**config.mk**
```make
export PLATFORM = ihp-sg13g2
export DESIGN_NAME = serial_sub
export DESIGN_NICKNAME = d
export VERILOG_FILES = /design/src/rtl/serial_sub.sv
export SDC_FILE = /design/constraint.sdc
export NUM_CORES = 1
export LEC_CHECK = 0
export ABC_AREA = 0
export BUFFER_PORTS_ARGS = -buffer_cell sg13g2_buf_4
export CORE_AREA = 18 18 97 100
export CTS_CLUSTER_SIZE = 6
export DETAILED_ROUTE_END_ITERATION = 10
export DIE_AREA = 0 0 115 118
export PLACE_DENSITY = 0.81
export RECOVER_POWER = 50
export SETUP_SLACK_MARGIN = 0.1
export SLEW_MARGIN = 40
export SYNTH_ARGS = -nofsm -noshare
export SYNTH_HDL_FRONTEND = slang
export SYNTH_SLANG_ARGS = --single-unit
```
**constraint.sdc**
```tcl
create_clock -name clk -period 2.5 [get_ports clk]
set_clock_uncertainty 0.1 [all_clocks]
set_input_delay 0.5 -clock clk [delete_from_list [all_inputs] [get_ports clk]]
set_output_delay 0.5 -clock clk [all_outputs]
set_load 0.1 [all_outputs]
```
**src/rtl/serial_sub.sv**
```systemverilog
// serial_sub: bit-serial subtractor computing diff = a - b - borrow_in
// (mod 2^WIDTH), one bit per clock, LSB first.
//
// Ports:
//   clk        - clock, all state updates on rising edge
//   rst        - synchronous active-high reset
//   start      - begin a subtraction (accepted only in IDLE)
//   a, b       - minuend / subtrahend, latched on the accepting edge
//   borrow_in  - initial borrow, latched on the accepting edge
//   busy       - high while bits are being processed (RUN)
//   done       - one-cycle pulse, result valid (DONE)
//   diff       - result, updated on entry to DONE and held until the next
//                operation completes
//   borrow_out - final borrow (1 when a < b + borrow_in, unsigned)
//   zero       - high when diff == 0
//
// Latency: accepting edge is edge 0; bits 0..WIDTH-1 are processed on edges
// 1..WIDTH; done is high in the cycle after edge WIDTH.
module serial_sub #(
  parameter int unsigned WIDTH = 8
) (
  input  logic             clk,
  input  logic             rst,
  input  logic             start,
  input  logic [WIDTH-1:0] a,
  input  logic [WIDTH-1:0] b,
  input  logic             borrow_in,
  output logic             busy,
  output logic             done,
  output logic [WIDTH-1:0] diff,
  output logic             borrow_out,
  output logic             zero
);

  localparam int unsigned    CW       = (WIDTH > 1) ? $clog2(WIDTH) : 1;
  localparam logic [CW-1:0]  LAST_BIT = CW'(WIDTH - 1);

  typedef enum logic [1:0] {
    IDLE,
    RUN,
    DONE
  } state_t;

  state_t state;
  state_t state_next;

  // Operand shift registers: bit 0 always holds operand bit i = cnt.
  logic [WIDTH-1:0] a_sr;
  logic [WIDTH-1:0] b_sr;
  // Partial result, filled from the top so bit 0 lands at the LSB after
  // WIDTH shifts. Kept internal so diff never shows intermediate bits.
  logic [WIDTH-1:0] acc;
  logic             bw;
  logic [CW-1:0]    cnt;

  logic             a_i;
  logic             b_i;
  logic             d_i;
  logic             bw_nx;
  logic             last;
  logic [WIDTH-1:0] acc_nx;

  // Single-bit full subtractor on the current bit position.
  always_comb begin
    a_i    = a_sr[0];
    b_i    = b_sr[0];
    d_i    = a_i ^ b_i ^ bw;
    bw_nx  = (~a_i & b_i) | (~(a_i ^ b_i) & bw);
    acc_nx = {d_i, acc[WIDTH-1:1]};
    last   = (cnt == LAST_BIT);
  end

  // State register.
  always_ff @(posedge clk) begin
    if (rst) begin
      state <= IDLE;
    end else begin
      state <= state_next;
    end
  end

  // Next-state and status outputs.
  always_comb begin
    state_next = state;
    busy       = 1'b0;
    done       = 1'b0;
    case (state)
      IDLE: begin
        if (start) begin
          state_next = RUN;
        end
      end
      RUN: begin
        busy = 1'b1;
        if (last) begin
          state_next = DONE;
        end
      end
      DONE: begin
        done       = 1'b1;
        state_next = IDLE;
      end
      default: begin
        state_next = IDLE;
      end
    endcase
  end

  // Datapath. start is only honoured in IDLE, so RUN/DONE ignore it.
  always_ff @(posedge clk) begin
    if (rst) begin
      a_sr       <= '0;
      b_sr       <= '0;
      acc        <= '0;
      bw         <= 1'b0;
      cnt        <= '0;
      diff       <= '0;
      borrow_out <= 1'b0;
      zero       <= 1'b1;
    end else begin
      case (state)
        IDLE: begin
          if (start) begin
            a_sr <= a;
            b_sr <= b;
            bw   <= borrow_in;
            cnt  <= '0;
          end
        end
        RUN: begin
          a_sr <= a_sr >> 1;
          b_sr <= b_sr >> 1;
          acc  <= acc_nx;
          bw   <= bw_nx;
          if (last) begin
            // Publish the complete result on the edge that processes the
            // final bit so it is visible in the DONE cycle.
            diff       <= acc_nx;
            borrow_out <= bw_nx;
            zero       <= (acc_nx == '0);
          end else begin
            cnt <= cnt + CW'(1);
          end
        end
        default: begin
        end
      endcase
    end
  end

endmodule

```
==> metrics, run 1 <==
ANT cells=0; residual DRC count=0; maxcap violations=0; initial antenna violation count=0; largest family of logic cells by synthesized area=simple AND/OR/NAND/NOR gates; Hold/Removal Path Class=reg -> reg; Post-Syn Area=3470 µm²; largest net degree at the start of global routing=9; Worst Hold Slack=0.198 ns; Root Driver=buf_4; estimated wirelength of the detail-placed design=4230 µm; Crit. End Element=output port; Final setup viols=0; leading area contributor after synthesis=dfrbpq_1; mux contribution to synthesized area=7.31%; core region area=6250 µm²; gr ovfl total=0; most frequent cells in the layout=dfrbpq_1, tiehi, nor2_1; clock-pin slew on the worst setup and hold paths=0.04 ns; critical path required time=1.90 ns; placed instance count=276; Clock H-tree levels=3; post-synth top area share=55.0%; Die Width=115 µm; I/O Buffers=31; Synth Instances=206; Chip Height=118 µm; initial drt markers=72; CTS max path bufs=2; fin util=67.4%; top post-synthesis cells by area=dfrbpq_1, mux2_1, nand2_1; layout cell share with drive strength beyond 1=10.5%; die area=13600 µm²; total track usage=6.10%; Final Critical Period=1.67 ns; syn avg cell area=16.9 µm²; startpoint types=register; worst slew pin tran=0.427 ns; Syn. warnings=1; slack of the critical path=0.827 ns; layout net count=307; total wire length=5470 µm; area delta synth->final=21.2%; first-pass GRT wire length=9010 µm; status=complete, no violations; max-fanout violation count=0; simple-gate portion of the synthesized area=23.7%; vias in the first global route=1534; initial core utilization=55.6%; crit-path max FO=7; Pleak=144 nW; Clock Latency Late Sink=0.22 ns; vias per cell=5.08; P per Cell Area=296 nW/µm²; ANT nets after route=0; post_cts resized=0; Fin. Hold Viols=0; Compound-Gate Fraction of Synth Area=7.88%; tapcell count=0; final instance area=4210 µm²; Synth Register Bits=39; CTS tree=built; Place WS=0.993 ns; VDD IR-drop max=8.10 mV; distinct cell type count of the synthesized netlist=27; DR pass1 iterations=4; dpl cell area=4160 µm²; cts hold-fix bufs=0; RePlAce Congestion=0.489; cts bufs inserted=9; Routed WL per cell=19.1 µm; via count=1453; Final Non-Filler Cells=286; RSZ-0062 raised after global routing=false; Final Power=1.25 mW; max frequency=0.598 GHz; crit share post-route=66.9%; IO Count=32; Num Clock Sinks=39; post-synthesis sequential area ratio=55.0%; post-synthesis xor/xnor area fraction=0.836%; row cnt=21; Fin Setup TNS=0 ns; Crit Path Class=reg -> out; fin. max-slew vios=0; Post-CTS Setup Inserts=0; CP Data Arrival Time=1.07 ns; relative slew slack=83.0%
==> final timing paths <==
path | startpoint | endpoint | slack (ns) | cells after the start
worst min register to register | diff[7] | diff[7] | 0.20 | 2
worst max-delay path | state[0] | busy | 0.83 | 3
worst max register to register | state[0] | zero | 1.05 | 6
worst min-delay path | diff[7] | diff[7] | 0.20 | 2
==> logic make-up after synthesis <==
group | count (synthesis)
muxes | 14
buffers and inverters | 19
and+or+nand+nor | 102
DFF | 39
AOI/OAI and AO/OA | 29
other | 1
xor gates and xnor gates | 2
==> critical path, cell delays in order, from the launching register on <==
cell and delay (ns):
dfrbpq_1 0.26, nand2b_1 0.22, inv_1 0.17, buf_4 0.21
==> cell usage after synthesis (all sizes together) <==
master and instances:
a221oi 1, nor2b 6, dfrbpq 39, buf 14
nand3b 1, nor3 19, nand2b 3, nand2 33
nand3 1, nor4 1, xnor2 2, nand4 1
mux2 14, o21ai 7, nor2 34, tiehi 1
a21oi 18, or2 1, a22oi 3, inv 5
and2 2
==> registers in the layout, summed over array words and instances (netlist names) <==
register,count
zero,1
cnt,3
borrow_out,1
bw,1
acc,7
b_sr,8
diff,8
a_sr,8
state,2
==> area by class of cell <==
type	instances	area [µm²]
multi-input combinational	147	1380
clock inverter	1	5.44
clock buffer	9	131
fill	328	2040
timing repair buffer	46	479
sequential	39	1910
inverter	5	27.2
tie	39	283
==> routing by layer <==
metal | global-route usage, % | up-vias | routed length (µm) | part of all wire (%)
Metal1 | - | 837 | - | -
Metal2 | 15.3 | 599 | 3050 | 56
Metal3 | 9.62 | 17 | 2300 | 42
Metal4 | 0 | 0 | 121 | 2.2
Metal5 | 0 | - | 0 | 0
==> report_power, final <==
group	switching (mW)	internal [mW]	total [mW]
Combinational	0.0528	0.0504	0.103
Sequential	0.0116	0.872	0.884
Clock	0.127	0.133	0.260
Total	0.192	1.06	1.25
Note: power is estimated with default switching activity, not from simulation.
==> run 2: changes to the inputs <==
CORE_AREA = 18 18 102 105   (was 18 18 97 100)
DIE_AREA = 0 0 120 123   (was 0 0 115 118)
PLACE_DENSITY = 0.76   (was 0.81)
clock period = 1.5 ns   (was 2.5 ns; I/O delays follow)
==> run 2 against run 1 <==
Net effect: setup slack got worse by 0.69 ns; flip-flop and latch count did not move; core utilization fell by 5.9 points; count of clock-buffer cells in the layout did not move; clock power rose by 70%; via count rose by 4.7%; global-route usage fell by 0.24 points.
==> metrics, run 2 (synthesis results as in run 1) <==
status=complete, no violations (unchanged); layout net count=310 (was 307); worst slew pin tran=0.426 ns (was 0.427 ns); CP cell instances=nand2b_2 -> inv_1 -> buf_1 -> buf_8 (was nand2b_1 -> inv_1 -> buf_4); ANT cells=0 (unchanged); Final Critical Period=1.36 ns; vias per cell=5.27 (was 5.08); ANT nets after route=0 (unchanged); CTS tree=built (unchanged); Final Non-Filler Cells=289 (was 286); vias in the first global route=1565 (was 1534); Top delay family on crit path=buffers and inverters (unchanged); first-pass GRT wire length=9410 µm (was 9010 µm); Crit. End Element=output port (unchanged); Logic pwr share=8.6% (was 8.3%); tapcell count=0 (unchanged); worst path bufs/invs=3 (was 2); switch share=15.9% (was 15.4%); Fin Setup TNS=0 ns (unchanged); layout cell share with drive strength beyond 1=12.8% (was 10.5%); Place WS=0.186 ns (was 0.993 ns); Pleak=181 nW (was 144 nW); internal power=1.76 mW (was 1.06 mW); crit-path max FO=5 (was 7); initial core utilization=50.0% (was 55.6%); slowest CP cell=dfrbpq_1 (unchanged); max-fanout violation count=0 (unchanged); Fin. Hold Viols=0 (unchanged); initial antenna violation count=0 (unchanged); DR pass1 iterations=4 (unchanged); VDD IR-drop max=3.74 mV (was 8.10 mV); placed instance count=279 (was 276); sequential power share=70.2% (was 70.9%); maxcap violations=0 (unchanged); area delta synth->final=22.9% (was 21.2%); I/O Buffers=31 (unchanged); P per Cell Area=491 nW/µm² (was 296 nW/µm²); Root Driver=buf_4 (unchanged); total track usage=5.87% (was 6.10%); Num Clock Sinks=39 (unchanged); RSZ-0062 raised after global routing=true (was false); Crit path largest cell delay=0.22 ns (was 0.26 ns); most frequent cells in the layout=dfrbpq_1, tiehi, nand2_1, nor2_1, buf_4 (was dfrbpq_1, tiehi, nor2_1); Clock H-tree levels=3 (unchanged); core region area=6950 µm² (was 6250 µm²); startpoint types=register (unchanged); Die Width=120 µm (was 115 µm); Clock Latency Late Sink=0.22 ns (about the same); critical path required time=1.10 ns (was 1.90 ns); Clock power frac=21.1% (was 20.8%); relative slew slack=83.0% (about the same); die area=14800 µm² (was 13600 µm²); Routed WL per cell=20.5 µm (was 19.1 µm); CTS max path bufs=2 (unchanged); RePlAce Congestion=0.491 (was 0.489); P_sw=333 µW (was 192 µW); residual DRC count=0 (unchanged); multi-input logic area=1380 µm² (about the same); initial drt markers=72 (unchanged); CP Data Arrival Time=0.96 ns (was 1.07 ns); crit share post-route=91.0%; Fillers=394 (was 328); largest net degree at the start of global routing=9 (unchanged); IO Count=32 (unchanged); Post-CTS Setup Inserts=0 (unchanged); max frequency=0.733 GHz; Final setup viols=0 (unchanged); cts bufs inserted=9 (unchanged); row cnt=22 (was 21); fin. max-slew vios=0 (unchanged); Reg area=1910 µm² (unchanged); estimated wirelength of the detail-placed design=4630 µm (was 4230 µm); Hold/Removal Path Class=in -> reg (was reg -> reg); total wire length=5940 µm (was 5470 µm); via count=1522 (was 1453); Top Registers=a_sr (8), b_sr (8), diff (8) (unchanged); Crit Path Class=reg -> out (unchanged); clock-pin slew on the worst setup and hold paths=0.04 ns (about the same); Chip Height=123 µm (was 118 µm); slack of the critical path=0.135 ns (was 0.827 ns); gr ovfl total=0 (unchanged)
==> run 2: cell types whose count changed in the layout (fill, tap and decap cells not counted) <==
cell | before | now
nor2_1 | 34 | 33
buf_1 | 26 | 24
buf_8 | 0 | 1
nor2_2 | 0 | 1
buf_4 | 29 | 30
nand2b_1 | 3 | 2
buf_2 | 0 | 3
nand2b_2 | 0 | 1
==> run 2: metrics by stage <==
stage	total power [mW]	utilization, %	hold slack [ns]	area (µm²)
2_1_floorplan	1.61	-	0.183	3750
3_3_place_gp	1.66	60.4	0.187	4190
3_5_place_dp	1.67	60.4	0.191	4190
4_1_cts	2.11	62.5	0.120	4340
5_1_grt	2.18	61.5	0.109	4270
6_report	2.10	61.5	0.126	4270
==> run 2: area by class of cell <==
cell class / instances / area share [%]
Sequential cell: 39 / 44.7
Multi-Input combinational cell: 147 / 32.4
Timing Repair Buffer: 49 / 12.4
Tie cell: 39 / 6.63
Clock buffer: 9 / 3.06
Inverter: 5 / 0.637
Clock inverter: 1 / 0.127
==> run 2: routing by layer <==
layer / global-route usage (%) / wire length [µm] / vias to the layer above
Metal1: - / - / 843
Metal2: 15.6 / 3420 / 657
Metal3: 8.61 / 2430 / 22
Metal4: 0 / 84 / 0
Metal5: 0 / 0 / -
==> run 2: power groups by stage <==
| stage | clock network (mW) | logic, mW | registers (mW) |
|---|---|---|---|
| floorplan | 0 | 0.125 | 1.48 |
| detailed placement | 0 | 0.178 | 1.49 |
| finish | 0.443 | 0.181 | 1.47 |
| global route | 0.503 | 0.200 | 1.47 |
| CTS | 0.461 | 0.181 | 1.47 |
| global placement | 0 | 0.175 | 1.49 |
==> run 2: worst register-to-register path: cells and delay by family (launching register included) <==
kind / cells / stage delay (ns)
flip-flops: 1 / 0.19
AND/OR/NAND/NOR: 4 / 0.54
buffers and inverters: 2 / 0.34
==> run 2: repair_timing <==
action                                  4_1_cts  5_1_grt
gates resized for setup                       1        2
endpoints found under the setup margin        1        2
hold buffers                                  0        0
==> run 2: worst paths after layout <==
path,start,depth (start not counted),end,slack [ns]
max,state[1],4,busy,0.14
min,rst,2,borrow_out,0.13
max reg2reg,state[0],6,b_sr[1],0.21
min reg2reg,diff[2],2,diff[2],0.19
